**src/rtl/uart_boot_loader.sv**
```systemverilog
// ============================================================================
// uart_boot_loader
// ----------------------------------------------------------------------------
// Receives a program image over a UART line and writes it into a 16-bit-wide
// program memory. It holds the CPU off (boot_mode=1) until a full frame with
// a matching checksum has been written.
//
// Frame: 0x55, N (word count 1..255), N x {lo, hi}, checksum
//        checksum = 8-bit sum of the 2N data bytes.
//
// Ports
//   clk        in   system clock, all logic on its rising edge
//   rst_n      in   synchronous active-low reset
//   uart_rx    in   asynchronous serial input, idle high, 8N1, LSB first
//   mem_ce     out  memory chip enable, tied high
//   mem_wre    out  one-cycle write strobe per received word
//   mem_ad     out  write address (word index within the frame)
//   mem_din    out  write data {hi, lo}
//   boot_mode  out  high while loading; drops on a successful load
//   boot_done  out  one-cycle pulse on a successful load
//   boot_err   out  sticky error flag, cleared only by reset
// ============================================================================
module uart_boot_loader #(
    parameter int CLK_HZ       = 27000000,
    parameter int BAUD         = 115200,
    parameter int ADDR_W       = 11,
    parameter int TIMEOUT_CLKS = 27000000
) (
    input  logic              clk,
    input  logic              rst_n,
    input  logic              uart_rx,
    output logic              mem_ce,
    output logic              mem_wre,
    output logic [ADDR_W-1:0] mem_ad,
    output logic [15:0]       mem_din,
    output logic              boot_mode,
    output logic              boot_done,
    output logic              boot_err
);

    localparam int CLKS_PER_BIT = CLK_HZ / BAUD;
    localparam int HALF_BIT     = CLKS_PER_BIT / 2;
    localparam int CNT_W        = $clog2(CLKS_PER_BIT + 1);
    localparam int TO_W         = $clog2(TIMEOUT_CLKS + 1);

    localparam logic [CNT_W-1:0] BIT_LAST  = CNT_W'(CLKS_PER_BIT - 1);
    localparam logic [CNT_W-1:0] HALF_LAST = CNT_W'(HALF_BIT - 1);
    localparam logic [TO_W-1:0]  TO_MAX    = TO_W'(TIMEOUT_CLKS);

    typedef enum logic [1:0] {
        RX_IDLE,
        RX_START,
        RX_DATA,
        RX_STOP
    } rx_state_t;

    typedef enum logic [2:0] {
        S_WAIT_SYNC,
        S_GET_LEN,
        S_GET_LO,
        S_GET_HI,
        S_GET_SUM,
        S_DONE
    } frame_state_t;

    // ------------------------------------------------------------------------
    // Input synchronizer and falling-edge detect
    // ------------------------------------------------------------------------
    logic r_rx_meta;
    logic r_rx_sync;
    logic r_rx_prev;
    logic w_rx_fall;

    // NOTE: the first flop may go metastable; only r_rx_sync is ever used.
    // Reset to the idle (high) level so a reset never looks like a start bit.
    always_ff @(posedge clk) begin
        if (!rst_n) begin
            r_rx_meta <= 1'b1;
            r_rx_sync <= 1'b1;
            r_rx_prev <= 1'b1;
        end else begin
            r_rx_meta <= uart_rx;
            r_rx_sync <= r_rx_meta;
            r_rx_prev <= r_rx_sync;
        end
    end

    assign w_rx_fall = r_rx_prev & ~r_rx_sync;

    // ------------------------------------------------------------------------
    // Byte receiver
    // ------------------------------------------------------------------------
    rx_state_t        r_rx_state;
    logic [CNT_W-1:0] r_clk_cnt;
    logic [2:0]       r_bit_idx;
    logic [7:0]       r_shift;
    logic [7:0]       r_byte;
    logic             r_byte_vld;
    logic             r_stop_err;

    // NOTE: every sequential block uses non-blocking assignments so that all
    // registers update together from the values present before the edge.
    always_ff @(posedge clk) begin
        if (!rst_n) begin
            r_rx_state <= RX_IDLE;
            r_clk_cnt  <= '0;
            r_bit_idx  <= '0;
            r_shift    <= '0;
            r_byte     <= '0;
            r_byte_vld <= 1'b0;
            r_stop_err <= 1'b0;
        end else begin
            r_byte_vld <= 1'b0;
            r_stop_err <= 1'b0;
            case (r_rx_state)
                RX_IDLE: begin
                    r_clk_cnt <= '0;
                    if (w_rx_fall) begin
                        r_rx_state <= RX_START;
                    end
                end
                RX_START: begin
                    // Mid-start re-check: a line that is high again was a glitch.
                    if (r_clk_cnt == HALF_LAST) begin
                        r_clk_cnt  <= '0;
                        r_bit_idx  <= '0;
                        r_rx_state <= r_rx_sync ? RX_IDLE : RX_DATA;
                    end else begin
                        r_clk_cnt <= r_clk_cnt + 1'b1;
                    end
                end
                RX_DATA: begin
                    if (r_clk_cnt == BIT_LAST) begin
                        r_clk_cnt <= '0;
                        r_shift   <= {r_rx_sync, r_shift[7:1]};
                        r_bit_idx <= r_bit_idx + 1'b1;
                        if (r_bit_idx == 3'd7) begin
                            r_rx_state <= RX_STOP;
                        end
                    end else begin
                        r_clk_cnt <= r_clk_cnt + 1'b1;
                    end
                end
                RX_STOP: begin
                    if (r_clk_cnt == BIT_LAST) begin
                        r_clk_cnt  <= '0;
                        r_rx_state <= RX_IDLE;
                        if (r_rx_sync) begin
                            r_byte     <= r_shift;
                            r_byte_vld <= 1'b1;
                        end else begin
                            r_stop_err <= 1'b1;
                        end
                    end else begin
                        r_clk_cnt <= r_clk_cnt + 1'b1;
                    end
                end
                default: r_rx_state <= RX_IDLE;
            endcase
        end
    end

    // ------------------------------------------------------------------------
    // Frame FSM with registered memory and status outputs
    // ------------------------------------------------------------------------
    frame_state_t      r_state;
    logic [7:0]        r_len;
    logic [8:0]        r_word_idx;
    logic [7:0]        r_lo_byte;
    logic [7:0]        r_sum;
    logic [TO_W-1:0]   r_to_cnt;
    logic              r_mem_wre;
    logic [ADDR_W-1:0] r_mem_ad;
    logic [15:0]       r_mem_din;
    logic              r_boot_mode;
    logic              r_boot_done;
    logic              r_boot_err;
    logic [8:0]        w_next_idx;

    // Nine bits so that N=255 still compares correctly after the last word.
    assign w_next_idx = r_word_idx + 9'd1;

    always_ff @(posedge clk) begin
        if (!rst_n) begin
            r_state     <= S_WAIT_SYNC;
            r_len       <= '0;
            r_word_idx  <= '0;
            r_lo_byte   <= '0;
            r_sum       <= '0;
            r_to_cnt    <= '0;
            r_mem_wre   <= 1'b0;
            r_mem_ad    <= '0;
            r_mem_din   <= '0;
            r_boot_mode <= 1'b1;
            r_boot_done <= 1'b0;
            r_boot_err  <= 1'b0;
        end else begin
            r_mem_wre   <= 1'b0;
            r_boot_done <= 1'b0;

            // Inter-byte gap counter, live only inside a frame; saturates.
            if (r_state == S_WAIT_SYNC || r_state == S_DONE || r_byte_vld) begin
                r_to_cnt <= '0;
            end else if (r_to_cnt != TO_MAX) begin
                r_to_cnt <= r_to_cnt + 1'b1;
            end

            if (r_state != S_DONE) begin
                if (r_stop_err) begin
                    r_boot_err <= 1'b1;
                    r_state    <= S_WAIT_SYNC;
                end else if (r_byte_vld) begin
                    case (r_state)
                        S_WAIT_SYNC: begin
                            if (r_byte == 8'h55) begin
                                r_sum      <= '0;
                                r_word_idx <= '0;
                                r_state    <= S_GET_LEN;
                            end
                        end
                        S_GET_LEN: begin
                            if (r_byte == 8'h00) begin
                                r_boot_err <= 1'b1;
                                r_state    <= S_WAIT_SYNC;
                            end else begin
                                r_len   <= r_byte;
                                r_state <= S_GET_LO;
                            end
                        end
                        S_GET_LO: begin
                            r_lo_byte <= r_byte;
                            r_sum     <= r_sum + r_byte;
                            r_state   <= S_GET_HI;
                        end
                        S_GET_HI: begin
                            r_mem_wre  <= 1'b1;
                            r_mem_ad   <= ADDR_W'(r_word_idx);
                            r_mem_din  <= {r_byte, r_lo_byte};
                            r_sum      <= r_sum + r_byte;
                            r_word_idx <= w_next_idx;
                            r_state    <= (w_next_idx == {1'b0, r_len}) ? S_GET_SUM : S_GET_LO;
                        end
                        S_GET_SUM: begin
                            if (r_byte == r_sum) begin
                                r_boot_mode <= 1'b0;
                                r_boot_done <= 1'b1;
                                r_state     <= S_DONE;
                            end else begin
                                // Words already written stay in memory.
                                r_boot_err <= 1'b1;
                                r_state    <= S_WAIT_SYNC;
                            end
                        end
                        default: r_state <= S_WAIT_SYNC;
                    endcase
                end else if (r_state != S_WAIT_SYNC && r_to_cnt == TO_MAX) begin
                    r_boot_err <= 1'b1;
                    r_state    <= S_WAIT_SYNC;
                end
            end
        end
    end

    assign mem_ce    = 1'b1;
    assign mem_wre   = r_mem_wre;
    assign mem_ad    = r_mem_ad;
    assign mem_din   = r_mem_din;
    assign boot_mode = r_boot_mode;
    assign boot_done = r_boot_done;
    assign boot_err  = r_boot_err;

endmodule

```
**config.mk**
```make
export PLATFORM = asap7
export DESIGN_NAME = uart_boot_loader
export DESIGN_NICKNAME = d
export VERILOG_FILES = /design/src/rtl/uart_boot_loader.sv
export SDC_FILE = /design/constraint.sdc
export NUM_CORES = 1
export LEC_CHECK = 0
export BUFFER_PORTS_ARGS = -buffer_cell BUFx2_ASAP7_75t_R
export CAP_MARGIN = 5
export CORE_MARGIN = 1.2
export CORE_UTILIZATION = 45
export CORNER = WC
export CTS_BUF_LIST = BUFx4_ASAP7_75t_R BUFx8_ASAP7_75t_R
export CTS_CLUSTER_SIZE = 40
export DETAILED_ROUTE_END_ITERATION = 8
export PLACE_DENSITY_LB_ADDON = 0.15
export SLEW_MARGIN = 20
export SYNTH_ARGS = -nofsm -noshare
export SYNTH_HDL_FRONTEND = slang
export SYNTH_SLANG_ARGS = --single-unit
```
**constraint.sdc**
```tcl
# times in ps, capacitances in fF
create_clock -name clk -period 750 [get_ports clk]
set_input_delay 150 -clock clk [delete_from_list [all_inputs] [get_ports clk]]
set_output_delay 150 -clock clk [all_outputs]
set_load 1 [all_outputs]
```
**asap7_excerpts/config.mk**
```make
# Some lines of asap7/config.mk
# The design's config.mk overrides what is set with ?=.
export DONT_USE_CELLS          = *x1p*_ASAP7* *xp*_ASAP7*
export DONT_USE_CELLS          += SDF* ICG*
export PLACE_DENSITY ?= 0.60
export MIN_ROUTING_LAYER       ?= M2
export MIN_CLK_ROUTING_LAYER   ?= M4
export MAX_ROUTING_LAYER       ?= M7
```
**asap7_excerpts/tech.lef**
```lef
# Some lines of asap7/lef/asap7_tech_1x_201209.lef
LAYER M1
  TYPE ROUTING ;
  DIRECTION VERTICAL ;
  PITCH 0.036 ;
  WIDTH 0.018 ;
END M1
LAYER M2
  TYPE ROUTING ;
  DIRECTION HORIZONTAL ;
  WIDTH 0.018 ;
  PITCH 0.045 0.036 ;
END M2
LAYER M3
  TYPE ROUTING ;
  DIRECTION VERTICAL ;
  PITCH 0.036 ;
  WIDTH 0.018 ;
END M3
LAYER M4
  TYPE ROUTING ;
  DIRECTION HORIZONTAL ;
  PITCH 0.048 ;
  WIDTH 0.024 ;
END M4
LAYER M5
  TYPE ROUTING ;
  DIRECTION VERTICAL ;
  PITCH 0.048 ;
  WIDTH 0.024 ;
END M5
LAYER M6
  TYPE ROUTING ;
  DIRECTION HORIZONTAL ;
  PITCH 0.064 ;
  WIDTH 0.032 ;
END M6
LAYER M7
  TYPE ROUTING ;
  DIRECTION VERTICAL ;
  PITCH 0.064 ;
  WIDTH 0.032 ;
  TYPE ROUTING ;
  DIRECTION VERTICAL ;
END M7
# Some lines of asap7/lef/asap7sc7p5t_28_R_1x_220121a.lef
SITE asap7sc7p5t
  CLASS CORE ;
  SIZE 0.054 BY 0.270 ;
END asap7sc7p5t
```
**asap7_excerpts/setRC.tcl**
```tcl
# Some lines of asap7/setRC.tcl
# Resistance in kohm and capacitance in fF, per um of wire. Final timing uses extracted values instead.
set_layer_rc -layer M2 -resistance 4.62311E-02 -capacitance 1.84542E-01
set_layer_rc -layer M3 -resistance 3.63251E-02 -capacitance 1.53955E-01
set_layer_rc -layer M4 -resistance 2.03083E-02 -capacitance 1.89434E-01
set_layer_rc -layer M5 -resistance 1.93005E-02 -capacitance 1.71593E-01
set_layer_rc -layer M6 -resistance 1.18619E-02 -capacitance 1.76146E-01
set_layer_rc -layer M7 -resistance 1.25311E-02 -capacitance 1.47030E-01
set_wire_rc -signal -resistance 3.23151E-02 -capacitance 1.73323E-01
set_wire_rc -clock -resistance 5.13971E-02 -capacitance 1.44549E-01
```
**asap7_excerpts/cells.lib**
```liberty
/* An excerpt, not the whole library; the values are those that the flow read. Cells: for some kinds
   of gate, the type with the most total area after synthesis of run 1. Some cells of the worst
   setup path after layout of run 1 are included. Delay tables are given for some arcs of that path.
   The other tables are samples, cut to their first index points. Units and nominal conditions, the
   same in each file, are given once. Other cells, attributes and tables are omitted. */
/* asap7/lib/NLDM/asap7sc7p5t_INVBUF_RVT_SS_nldm_220122.lib.gz */
library (asap7sc7p5t_INVBUF_RVT_SS_nldm_211120) {
  delay_model : table_lookup;
  capacitive_load_unit (1,ff);
  leakage_power_unit : "1pW";
  time_unit : "1ps";
  voltage_unit : "1V";
  nom_temperature : 100;
  nom_voltage : 0.63;
  operating_conditions (PVT_0P63V_100C) {
    process : 1;
    temperature : 100;
    voltage : 0.63;
  }
  power_lut_template (power_template_7x7_x1) {
    variable_1 : input_transition_time;
    variable_2 : total_output_net_capacitance;
  }
  cell (BUFx2_ASAP7_75t_R) {
    area : 0.0729;
    leakage_power () {
      value : 1885.9;
    }
    pin (Y) {
      direction : output;
      function : "A";
      internal_power () {
        related_pin : "A";
        rise_power (power_template_7x7_x1) {
          index_1 ("5, 10");
          index_2 ("1.44, 2.88");
          values ( \
            "0.136934, 0.143171", \
            "0.135041, 0.141069" \
          );
        }
      }
    }
    pin (A) {
      direction : input;
      capacitance : 0.5065;
    }
  }
}
/* asap7/lib/NLDM/asap7sc7p5t_OA_RVT_SS_nldm_211120.lib.gz */
library (asap7sc7p5t_OA_RVT_SS_nldm_211120) {
  cell (OA211x2_ASAP7_75t_R) {
    area : 0.11664;
    leakage_power () {
      value : 2244.72;
    }
    pin (Y) {
      direction : output;
      function : "(A1 * B * C) + (A2 * B * C)";
    }
    pin (A1) {
      direction : input;
      capacitance : 0.452518;
    }
    pin (A2) {
      direction : input;
      capacitance : 0.481403;
    }
    pin (B) {
      direction : input;
      capacitance : 0.364942;
    }
    pin (C) {
      direction : input;
      capacitance : 0.375156;
    }
  }
}
/* asap7/lib/NLDM/asap7sc7p5t_SEQ_RVT_SS_nldm_220123.lib */
library (asap7sc7p5t_SEQ_RVT_SS_nldm_220123) {
  lu_table_template (delay_template_7x7) {
    variable_1 : input_net_transition;
    variable_2 : total_output_net_capacitance;
  }
  power_lut_template (passive_power_template_7x1) {
    variable_1 : input_transition_time;
  }
  cell (DFFHQNx1_ASAP7_75t_R) {
    area : 0.2916;
    leakage_power () {
      value : 3148.24;
    }
    pin (QN) {
      direction : output;
      function : "IQN";
      timing () {
        related_pin : "CLK";
        timing_sense : non_unate;
        timing_type : rising_edge;
        cell_fall (delay_template_7x7) {
          index_1 ("5, 10, 20, 40, 80, 160, 320");
          index_2 ("0.72, 1.44, 2.88, 5.76, 11.52, 23.04, 46.08");
          values ( \
            "68.9433, 77.2515, 90.3294, 109.369, 140.568, 197.644, 309.42", \
            "70.7562, 79.0601, 92.1511, 111.196, 142.39, 199.458, 311.233", \
            "74.375, 82.6789, 95.7604, 114.813, 145.952, 203.077, 314.854", \
            "81.2066, 89.5065, 102.591, 121.647, 152.842, 209.916, 321.694", \
            "91.8459, 100.137, 113.216, 132.27, 163.476, 220.554, 332.333", \
            "106.723, 115.02, 128.135, 147.19, 178.431, 235.508, 347.295", \
            "127.73, 135.986, 149.019, 168.13, 199.333, 256.593, 368.331" \
          );
        }
      }
    }
    pin (CLK) {
      direction : input;
      capacitance : 0.446638;
      internal_power () {
        when : "(!D * !QN)";
        fall_power (passive_power_template_7x1) {
          index_1 ("5, 10");
          values ( \
            "0.451302, 0.449199" \
          );
        }
      }
    }
    pin (D) {
      direction : input;
      capacitance : 0.524726;
    }
    ff (IQN,IQNN) {
      clocked_on : "CLK";
      next_state : "!D";
    }
  }
}
/* asap7/lib/NLDM/asap7sc7p5t_SIMPLE_RVT_SS_nldm_211120.lib.gz */
library (asap7sc7p5t_SIMPLE_RVT_SS_nldm_211120) {
  lu_table_template (delay_template_7x7_x1) {
    variable_1 : input_net_transition;
    variable_2 : total_output_net_capacitance;
  }
  cell (AND2x4_ASAP7_75t_R) {
    area : 0.1458;
    pin (Y) {
      direction : output;
      function : "(A * B)";
      timing () {
        related_pin : "B";
        timing_sense : positive_unate;
        timing_type : combinational;
        cell_rise (delay_template_7x7_x1) {
          index_1 ("5, 10, 20, 40, 80, 160, 320");
          index_2 ("2.88, 5.76, 11.52, 23.04, 46.08, 92.16, 184.32");
          values ( \
            "26.8267, 32.4582, 42.4142, 61.3211, 98.4375, 172.419, 320.212", \
            "28.371, 33.9928, 43.9533, 62.8167, 99.9406, 173.908, 321.657", \
            "31.7077, 37.3114, 47.2811, 66.1384, 103.271, 177.245, 324.986", \
            "37.8685, 43.4613, 53.421, 72.3077, 109.435, 183.454, 331.225", \
            "46.6679, 52.425, 62.5623, 81.5753, 118.725, 192.673, 340.453", \
            "58.7975, 64.7971, 75.0238, 94.0764, 131.304, 205.325, 353.032", \
            "74.5627, 81.2622, 91.7229, 110.684, 147.715, 221.954, 369.944" \
          );
        }
      }
    }
    pin (A) {
      direction : input;
      capacitance : 0.952813;
    }
    pin (B) {
      direction : input;
      capacitance : 0.914873;
    }
  }
  cell (NAND2x1_ASAP7_75t_R) {
    area : 0.08748;
    leakage_power () {
      value : 1019.9;
    }
    pin (Y) {
      direction : output;
      function : "(!A) + (!B)";
    }
    pin (A) {
      direction : input;
      capacitance : 0.924899;
    }
    pin (B) {
      direction : input;
      capacitance : 0.924444;
    }
  }
  cell (OR5x1_ASAP7_75t_R) {
    area : 0.11664;
    pin (Y) {
      direction : output;
      function : "(A) + (B) + (C) + (D) + (E)";
      timing () {
        related_pin : "E";
        timing_sense : positive_unate;
        timing_type : combinational;
        cell_fall (delay_template_7x7_x1) {
          index_1 ("5, 10, 20, 40, 80, 160, 320");
          index_2 ("0.72, 1.44, 2.88, 5.76, 11.52, 23.04, 46.08");
          values ( \
            "70.6392, 77.7301, 88.9244, 106.953, 137.914, 195.008, 306.718", \
            "71.802, 78.8959, 90.0949, 108.141, 139.049, 196.184, 307.888", \
            "73.7134, 80.7947, 91.9709, 110.042, 140.961, 198.074, 309.776", \
            "76.7967, 83.8743, 95.0801, 113.129, 144.065, 201.161, 312.884", \
            "81.9727, 89.0235, 100.183, 118.266, 149.24, 206.321, 318.036", \
            "88.1221, 95.5176, 107.078, 125.597, 156.849, 214.146, 325.878", \
            "95.083, 102.879, 114.881, 134.086, 166.15, 224.027, 336.241" \
          );
        }
      }
    }
    pin (A) {
      direction : input;
      capacitance : 0.483058;
    }
    pin (B) {
      direction : input;
      capacitance : 0.434739;
    }
    pin (C) {
      direction : input;
      capacitance : 0.433194;
    }
    pin (D) {
      direction : input;
      capacitance : 0.434474;
    }
    pin (E) {
      direction : input;
      capacitance : 0.47167;
    }
  }
}
```
Use of the excerpt's cells after synthesis of run 1
Cells by type: DFFHQNx1 (count 124, area 36.158 µm²); BUFx2 (count 106, area 7.727 µm²); OA211x2 (count 64, area 7.465 µm²); NAND2x1 (count 67, area 5.861 µm²); OR5x1 (count 4, area 0.467 µm²); AND2x4 (count 1, area 0.146 µm²); other types (29) (count 403, area 36.363 µm²); all cells (count 769, area 94.187 µm²).

Cell delays on the worst setup path of the routed design of run 1
Loads are pin plus wire capacitance. Wire resistance can move a delay away from a plain table lookup.

Path type: register to register. Launch clock arrival: 113.7 ps.

Arcs: DFFHQNx1 (timing arc CLK to QN, transitions rise to fall, input wire delay 0.0 ps, slew at the input 23.3 ps, load 5.01 fF, cell delay 110.8 ps, output arrival 224.5 ps); OR5x1 (timing arc A to Y, transitions fall to fall, input wire delay 0.4 ps, slew at the input 78.0 ps, load 3.33 fF, cell delay 95.2 ps, output arrival 320.1 ps); OR4x1 (timing arc D to Y, transitions fall to fall, input wire delay 0.3 ps, slew at the input 55.0 ps, load 6.86 fF, cell delay 103.1 ps, output arrival 423.5 ps); OR4x1 (timing arc B to Y, transitions fall to fall, input wire delay 1.5 ps, slew at the input 86.8 ps, load 4.00 fF, cell delay 92.0 ps, output arrival 517.0 ps); OR5x1 (timing arc E to Y, transitions fall to fall, input wire delay 0.4 ps, slew at the input 58.2 ps, load 1.68 fF, cell delay 88.1 ps, output arrival 605.5 ps); XOR2x2 (timing arc B to Y, transitions fall to rise, input wire delay 0.1 ps, slew at the input 37.4 ps, load 1.06 fF, cell delay 57.5 ps, output arrival 663.0 ps); AND2x4 (timing arc B to Y, transitions rise to rise, input wire delay 0.1 ps, slew at the input 17.1 ps, load 0.66 fF, cell delay 26.4 ps, output arrival 689.6 ps).

Arrival time: 689.6 ps. Data required time: 843.9 ps. Slack: 154.2 ps.

==> results of run 1 <==
[layout make-up]
type	instances	share of cell area (%)
clock buffers	19	3.301
clock inverters	12	0.9237
inverters	98	4.452
multi-input cells	437	47.49
flip-flops and latches	124	37.55
well taps	106	3.210
tie cells	3	0.1363
repair buffers	37	2.938
[logic make-up after synthesis]
logic type	synth area share, %
AOI/OAI and AO/OA	17.20
buffers and inverters	12.97
adders and majority gates	1.269
other	0.09288
and+or+nand+nor	25.14
xor gates and xnor gates	4.938
DFF	38.39
[worst paths after layout]
kind,startpoint,to,slack [ps]
min reg2reg,r_rx_meta,r_rx_sync,72
max,r_to_cnt[0],r_to_cnt[24],154
min,r_rx_meta,r_rx_sync,72
max reg2reg,r_to_cnt[0],r_to_cnt[24],154
[power by group through the flow]
| stage | logic [mW] | clock network, mW | registers (mW) |
|---|---|---|---|
| after CTS | 0.00399 | 0.133 | 0.155 |
| after global placement | 0.00393 | 0 | 0.160 |
| final | 0.00395 | 0.130 | 0.155 |
| after floorplan | 0.00420 | 0 | 0.160 |
| after global routing | 0.00420 | 0.138 | 0.155 |
| after detailed placement | 0.00398 | 0 | 0.160 |
[layer usage]
| layer | up-vias | GRT usage, % | share of wire [%] |
|---|---|---|---|
| M6 | 0 | 0 | 0 |
| M3 | 213 | 14.30 | 50 |
| M4 | 44 | 2.692 | 7.1 |
| M5 | 0 | 1.964 | 2.2 |
| M1 | 2428 | - | - |
| M7 | - | 0 | 0 |
| M2 | 3304 | 15.62 | 41 |
[Yosys cell counts (6+ instances only)]
master	instances
OR2x2	20
AND5x1	11
AND2x2	24
MAJx2	6
OAI21x1	9
AOI21x1	12
NOR2x1	8
AND3x1	47
AO21x1	30
BUFx2	106
XOR2x2	7
OA211x2	64
DFFHQNx1	124
XNOR2x2	22
NAND2x1	67
OR4x1	16
AND4x1	12
OR3x1	43
OA21x2	12
INVx1	98
[sequential cells by signal, indices dropped and copies added (netlist names), 2 cells and up]
signal / count
r_byte: 8
r_lo_byte: 8
mem_din: 16
r_sum: 8
r_clk_cnt: 8
r_rx_state: 2
r_len: 8
mem_ad: 9
r_bit_idx: 3
r_to_cnt: 25
r_shift: 8
r_word_idx: 9
r_state: 3
==> results by group, run 1 <==
Worst setup path
  • Cell depth of the worst setup path: 6
  • CP top delay family: simple AND/OR/NAND/NOR gates
  • Crit path buf inv count: 0
  • Slowest cell on crit path: DFFHQNx1
  • CP Class: reg2reg
  • Data required, critical path: between 800 and 900 ps
  • CP Capture Type: flop
  • Worst-case reg-to-reg path depth: 6
  • CP cell instances: OR5x1 -> OR4x1 -> OR4x1 -> OR5x1 -> XOR2x2 -> AND2x4
  • CP arrival: approximately 700 ps
  • Worst Path Max Fanout: 10
  • Crit start category: flop
  • Max incr delay on CP: between 100 and 150 ps

Drt
  • Post-route DRC: 0
  • TritonRoute pass-1 iters: 4
  • DR vias/cell: roughly 7
  • M3 wire len: ~810 um
  • M4 routed WL: between 100 and 150 um
  • Via count: between 5,000 and 6,000
  • DRT iter0 DRCs: about 140
  • M2 wire length: 667 um
  • Antenna-violating nets left: 0
  • WL final: approximately 1600 um
  • Drt wl/cell: 1.947 um

Clock tree
  • Reg clk slew, reported paths: between 20 and 25 ps
  • CTS Buffer Depth: 2
  • Clock Sinks: 124
  • Number of setup buffers added after CTS: 0
  • CTS resizes: 0
  • CTS buffer count: 17
  • Clock latency at the later pin of the worst-skew pair: 115 ps
  • Root Buffer: BUFx4
  • CTS H-tree lvls: 4
  • TritonCTS clock tree: done
  • Post-cts hold buffer count: 0

Pwr
  • Power Density: approximately 3000 nW/um^2
  • Switch Pwr: 64.44 uW
  • Overall Power: around 290 uW
  • P_leak: between 1000 and 1500 nW
  • Power share of the combinational group: under 10%
  • Seq pwr share: approximately 54%
  • Int Power: between 200 and 250 uW
  • Worst VDD drop: between 0.001 and 0.0015 V
  • Clock power share: 45.1%
  • Sw Ratio: about 22%

Finish
  • Diodes inserted: 0
  • Proportion of layout cells with a drive suffix above 1: between 30% and 40%
  • Fin cells: about 840
  • # fillers: around 1,000
  • Final instance area: slightly below 100 um^2
  • Register area: 36.16 um^2
  • Nets: ~720
  • Most frequent cells in the layout: DFFHQNx1, INVx1, NAND2x1
  • Layout area overhead: 2.229%
  • Multi-input gate area: roughly 46 um^2
  • Finished Core Util: roughly 47%
  • Leading cell type in the layout, fill and taps excluded: DFFHQNx1

Timing
  • Period utilization: around four fifths
  • RSZ-0062 raised after global routing: false
  • Final worst setup slack: 154.2 ps
  • Highest Clock Rate: roughly 1700 MHz
  • Worst slew margin relative to its limit: between 20% and 30%
  • WHS: slightly above 70 ps
  • Setup Viol. Count Final: 0
  • Clock skew: 7.606 ps
  • Slew Limit Fails: 0
  • Worst Max-Slew Pin Slew: between 200 and 250 ps
  • TNS Setup: 0 ps
  • Tmin final: roughly 600 ps
  • Endpoints failing hold: 0

Floorplan
  • Full die area: roughly 280 um^2
  • Initial Utilization: between 40 and 50%
  • Die Span Y: 16.87 um
  • Core Box Area: 206.3 um^2
  • Number of I/O pins: 35
  • Rows: 53
  • Die Wd: about 17 um

Global routing
  • Total grt overflow: 0
  • Number of global-route vias before repair: approximately 5,600
  • Gr usage total: under 10%
  • Largest net degree at the start of global routing: 49
  • Global-route wire length before repair: ~2600 um

Worst hold path
  • Hold Crit Class: reg2reg
  • Hold path cells: 1

Synth
  • Primary FF master, synth: DFFHQNx1
  • Synth async-reset ratio: 0%
  • Unique cell type count in the Yosys netlist: 35
  • Sequential fraction of the synthesis area: approximately two fifths
  • Gate Count Post-Synth: 769
  • Syn avg cell area: about 0.12 um^2
  • Synth area leaders: DFFHQNx1, BUFx2, OA211x2, NAND2x1, INVx1
  • Synthesized area: ~94 um^2
  • Post-synth top area cell: DFFHQNx1
  • Post-synth top area share: a little under two fifths
  • Seq cells post-synth: approximately 120
  • Yosys warning count: 1

Placement
  • Post-DP HPWL: 1135 um
  • Placement Setup Slack: ~160 ps
  • IO Port Bufs: 31
  • Placed Area: about 92 um^2
  • Global placer's final weighted congestion: ~0.56
  • Placed cells: between 800 and 900

Run status
  • Outcome: completed

Run
  • Number of max-cap violations: 0
Note: power is estimated with default switching activity, not from simulation.
==> inputs of run 2 (changes only) <==
Clock period 750 ps to 570 ps, I/O delays scaled along.
==> results by group, run 2 (synthesized netlist as in run 1, its figures left out) <==
Timing
  • Worst slew margin relative to its limit: 33.95% (+6.4 points)
  • RSZ-0062 raised after global routing: false
  • Setup Viol. Count Final: 0 (unchanged)
  • WHS: 38.45 ps (-33.32 ps)
  • Worst Max-Slew Pin Slew: 211.4 ps (-20.61 ps)
  • TNS Setup: 0 ps (unchanged)
  • Highest Clock Rate: 1825 MHz (+8.7%)
  • Clock skew: 6.786 ps (-0.8198 ps)
  • Endpoints failing hold: 0 (unchanged)
  • Period utilization: 96.14% (+17 points)
  • Slew Limit Fails: 0 (unchanged)
  • Tmin final: 548.0 ps (-47.78 ps)

Global routing
  • Number of global-route vias before repair: 5,713 (+2.3%)
  • Total grt overflow: 0 (unchanged)
  • Gr usage total: 7.167% (+0.066 points)
  • Global-route wire length before repair: 2676 um (+1.0%)
  • Largest net degree at the start of global routing: 63 (+29%)

Clock tree
  • TritonCTS clock tree: done
  • CTS Buffer Depth: 2 (unchanged)
  • Clock latency at the later pin of the worst-skew pair: 114 ps (about the same)
  • Clock Sinks: 124 (unchanged)
  • CTS buffer count: 17 (unchanged)
  • Reg clk slew, reported paths: 24 ps (about the same)
  • Number of setup buffers added after CTS: 0 (unchanged)
  • Root Buffer: BUFx4
  • CTS H-tree lvls: 4 (unchanged)
  • Post-cts hold buffer count: 0 (unchanged)
  • CTS resizes: 0 (unchanged)

Pwr
  • P_leak: 1373 nW (+2.9%)
  • Worst VDD drop: 0.001300 V (+23%)
  • Power Density: 3921 nW/um^2 (+30%)

Drt
  • Drt wl/cell: 1.927 um (-1.1%)
  • Top sig layer: M5
  • TritonRoute pass-1 iters: 4 (unchanged)
  • M2 wire length: 680 um (+1.9%)
  • Via count: 6,161 (+2.9%)
  • DR vias/cell: 7.147 (-0.23%)
  • M3 wire len: 848 um (+5.0%)
  • WL final: 1661 um (+2.0%)
  • M4 routed WL: 104 um (-10%)
  • Antenna-violating nets left: 0 (unchanged)
  • Post-route DRC: 0 (unchanged)
  • DRT iter0 DRCs: 137 (+0.74%)

Placement
  • IO Port Bufs: 31 (unchanged)
  • Post-DP HPWL: 1177 um (+3.8%)
  • Placed Area: 93.98 um^2 (+1.9%)
  • Global placer's final weighted congestion: 0.5456 (-2.6%)

Floorplan
  • Core Box Area: 206.3 um^2 (unchanged)
  • Die Span Y: 16.87 um (unchanged)
  • Full die area: 284.5 um^2 (unchanged)
  • Number of I/O pins: 35 (unchanged)
  • Initial Utilization: 45.65% (unchanged)
  • Rows: 53 (unchanged)
  • Die Wd: 16.87 um (unchanged)

Run status
  • Outcome: completed

Worst hold path
  • Hold wc startpoint: uart_rx
  • Hold path cells: 2 (+1)
  • Worst hold endpoint: r_rx_meta
  • Hold Crit Class: in2reg

Finish
  • Final instance area: 98.27 um^2 (+2.1%)
  • Proportion of layout cells with a drive suffix above 1: 33.20% (+2.4 points)
  • Diodes inserted: 0 (unchanged)
  • Most frequent cells in the layout: DFFHQNx1, INVx1, NAND2x1
  • Nets: 748 (+3.5%)
  • Leading cell type in the layout, fill and taps excluded: DFFHQNx1
  • Max reg flops: 25 (unchanged)
  • Layout area overhead: 4.334%
  • Most flop-heavy register: r_to_cnt

Run
  • Number of max-cap violations: 0 (unchanged)

Worst setup path
  • CP Class: reg2reg
  • Crit start category: flop
  • CP Capture Type: flop
  • Data required, critical path: 675 ps (-169 ps)
  • CP arrival: 653 ps (-37 ps)
  • Worst Path Max Fanout: 3 (-7)
  • Worst-case reg-to-reg path depth: 9 (+3)
  • R2r setup slk: 22 ps (-132 ps)
  • Reg-to-Reg Start: r_byte[0]
  • Crit Reg-Reg Endpoint: r_sum[7]
## run 2: layout make-up
class / count / area (um^2)
clock buffer: 21 / 3.455
clock inverter: 11 / 0.8311
tap: 106 / 3.091
fill: 1044 / 108.1
timing repair buffer: 62 / 4.593
tie: 3 / 0.1312
sequential: 124 / 36.16
inverter: 98 / 4.287
multi-input combinational: 437 / 45.72
## run 2: worst max path at each step
stage	startpoint	to	slack, ps	cells past startpoint
2_1_floorplan	r_to_cnt[0]	r_to_cnt[24]	8	8
3_3_place_gp	r_sum[0]	r_sum[7]	39	9
3_5_place_dp	r_byte[0]	r_sum[7]	30	9
4_1_cts	r_byte[0]	r_sum[7]	22	9
5_1_grt	r_byte[0]	r_sum[7]	7	9
6_report	r_byte[0]	r_sum[7]	22	9
## run 2: worst max-delay path, stage by stage (launching register included)
cell and delay, ps:
DFFHQNx1 81, OR2x2 43, FAx1 56, FAx1 63, MAJx2 57, MAJx2 47, MAJx2 45, MAJx2 48
AND5x1 41, OR4x1 57
## run 2: stage by stage
stage	utilization, %	total power [mW]	setup WS, ps	instances
CTS	47.63	0.3882	22.07	862
floorplan	-	0.2159	7.779	770
finish	47.63	0.3853	22.02	862
global route	47.63	0.3954	6.577	862
detailed placement	45.55	0.2160	30.03	830
global placement	45.55	0.2160	38.63	830
## run 2: report_power, final
part | leakage, nW | internal (mW) | switching (mW)
sequential | 313 | 0.203 | 0.000257
clock | 76.7 | 0.0968 | 0.0795
combinational | 982 | 0.00104 | 0.00314
## run 2: per-layer routing
metal / vias up / GRT usage, %
M6: 0 / 0
M3: 246 / 14.67
M7: - / 0
M2: 3390 / 15.92
M5: 0 / 1.806
M4: 46 / 2.389
M1: 2479 / -
==> inputs of run 3 (changes only) <==
Settings changed: CORE_MARGIN 1.2 to unset, SLEW_MARGIN 20 to unset.
Clock period 570 ps to 610 ps, I/O delays scaled along.
==> results by group, run 3 (synthesized netlist as in run 1, its figures left out) <==
Timing
  • TNS Setup: 0 ps (unchanged)
  • Period utilization: 91.50% (-4.6 points)
  • Clock skew: 7.755 ps (+0.9690 ps)
  • Tmin final: 558.2 ps (+10.19 ps)
  • Worst slew margin relative to its limit: 31.28% (-2.7 points)
  • RSZ-0062 raised after global routing: false
  • Setup Viol. Count Final: 0 (unchanged)
  • Endpoints failing hold: 0 (unchanged)
  • Slew Limit Fails: 0 (unchanged)
  • WHS: 46.33 ps (+7.879 ps)
  • Worst Max-Slew Pin Slew: 219.9 ps (+8.528 ps)
  • Highest Clock Rate: 1792 MHz (-1.8%)

Global routing
  • Number of global-route vias before repair: 5,652 (-1.1%)
  • Global-route wire length before repair: 2652 um (-0.90%)
  • Largest net degree at the start of global routing: 92 (+46%)
  • Total grt overflow: 0 (unchanged)
  • Gr usage total: 7.550% (+0.38 points)

Worst setup path
  • Crit start category: flop
  • Data required, critical path: 713 ps (+38 ps)
  • Worst Path Max Fanout: 4 (+1)
  • CP Capture Type: flop
  • CP arrival: 661 ps (+9 ps)
  • CP Class: reg2reg

Floorplan
  • Initial Utilization: 45.65% (unchanged)
  • Core Box Area: 206.3 um^2 (unchanged)
  • Full die area: 271.2 um^2 (-4.7%)
  • Rows: 53 (unchanged)
  • Number of I/O pins: 35 (unchanged)
  • Die Span Y: 16.47 um (-2.4%)
  • Die Wd: 16.47 um (-2.4%)

Clock tree
  • CTS Buffer Depth: 2 (unchanged)
  • TritonCTS clock tree: done
  • Root Buffer: BUFx4
  • Clock Sinks: 124 (unchanged)
  • Post-cts hold buffer count: 0 (unchanged)
  • Clock latency at the later pin of the worst-skew pair: 114 ps (about the same)
  • CTS buffer count: 17 (unchanged)
  • Number of setup buffers added after CTS: 0 (unchanged)
  • CTS resizes: 0 (unchanged)
  • Reg clk slew, reported paths: 22 ps (-3 ps)
  • CTS H-tree lvls: 4 (unchanged)

Finish
  • Diodes inserted: 0 (unchanged)
  • Nets: 735 (-1.7%)
  • Proportion of layout cells with a drive suffix above 1: 31.94% (-1.3 points)
  • Most flop-heavy register: r_to_cnt
  • Layout area overhead: 3.359%
  • Max reg flops: 25 (unchanged)
  • Leading cell type in the layout, fill and taps excluded: DFFHQNx1
  • Most frequent cells in the layout: DFFHQNx1, INVx1, NAND2x1

Worst hold path
  • Hold Crit Class: in2reg

Drt
  • Via count: 5,926 (-3.8%)
  • TritonRoute pass-1 iters: 4 (unchanged)
  • Antenna-violating nets left: 0 (unchanged)
  • M4 routed WL: 93 um (-11%)
  • Drt wl/cell: 1.870 um (-2.9%)
  • WL final: 1586 um (-4.5%)
  • DRT iter0 DRCs: 186 (+36%)
  • M3 wire len: 774 um (-8.7%)
  • Post-route DRC: 0 (unchanged)
  • DR vias/cell: 6.988 (-2.2%)
  • M2 wire length: 684 um (+0.59%)

Run status
  • Outcome: completed

Pwr
  • Power Density: 3724 nW/um^2 (-5.0%)
  • Worst VDD drop: 0.001735 V (+33%)
  • P_leak: 1353 nW (-1.4%)

Placement
  • Post-DP HPWL: 1116 um (-5.2%)
  • Global placer's final weighted congestion: 0.5769 (+5.7%)
  • IO Port Bufs: 31 (unchanged)

Run
  • Number of max-cap violations: 0 (unchanged)
==> run 3: metrics by stage <==
step / setup slack, ps / instances / instance area (um^2) / util (%) / total power, mW
global route: 36.71 / 848 / 97.35 / 47.18 / 0.3721
detailed placement: 59.45 / 817 / 93.04 / 45.09 / 0.2018
global placement: 61.95 / 817 / 93.04 / 45.09 / 0.2018
CTS: 53.13 / 848 / 97.35 / 47.18 / 0.3649
finish: 51.84 / 848 / 97.35 / 47.18 / 0.3626
floorplan: 47.78 / 770 / 94.23 / - / 0.2019
==> run 3: where the power goes <==
part	switching [mW]	internal, mW	total, mW	leakage (nW)
Sequential	0.000278	0.190	0.191	313
Clock	0.0706	0.0966	0.167	77.7
Combinational	0.00285	0.000897	0.00471	962
Total	0.0738	0.287	0.363	1350
==> run 3: worst paths after layout <==
path / from / end / slack [ps] / cells after the start
setup / recovery: r_sum[0] / r_sum[7] / 52 / 9
hold / removal: uart_rx / r_rx_meta / 46 / 2
setup reg to reg: r_sum[0] / r_sum[7] / 52 / 9
hold reg to reg: r_rx_meta / r_rx_sync / 69 / 1
==> run 3: critical path: stages, from the launching register on <==
cell      delay, ps
DFFHQNx1         94
OR2x2            48
FAx1             55
FAx1             60
MAJx2            56
MAJx2            47
MAJx2            45
MAJx2            48
AND5x1           41
OR4x1            57
==> run 3: final cells by class <==
| cell class | count | area (um^2) |
|---|---|---|
| inverters | 98 | 4.287 |
| fillers | 1095 | 109.0 |
| repair buffers | 49 | 3.645 |
| well taps | 106 | 3.091 |
| flip-flops and latches | 124 | 36.16 |
| tie cells | 3 | 0.1312 |
| multi-input cells | 437 | 45.72 |
| clock inverters | 7 | 0.4811 |
| clock buffers | 24 | 3.835 |
==> run 3: layer usage <==
metal / share of wire [%] / global-route usage [%] / up-vias
M1: - / - / 2452
M2: 43 / 17.42 / 3236
M3: 49 / 15.05 / 200
M4: 5.9 / 2.340 / 38
M5: 2.1 / 2.029 / 0
M6: 0 / 0 / 0
M7: 0 / 0 / -
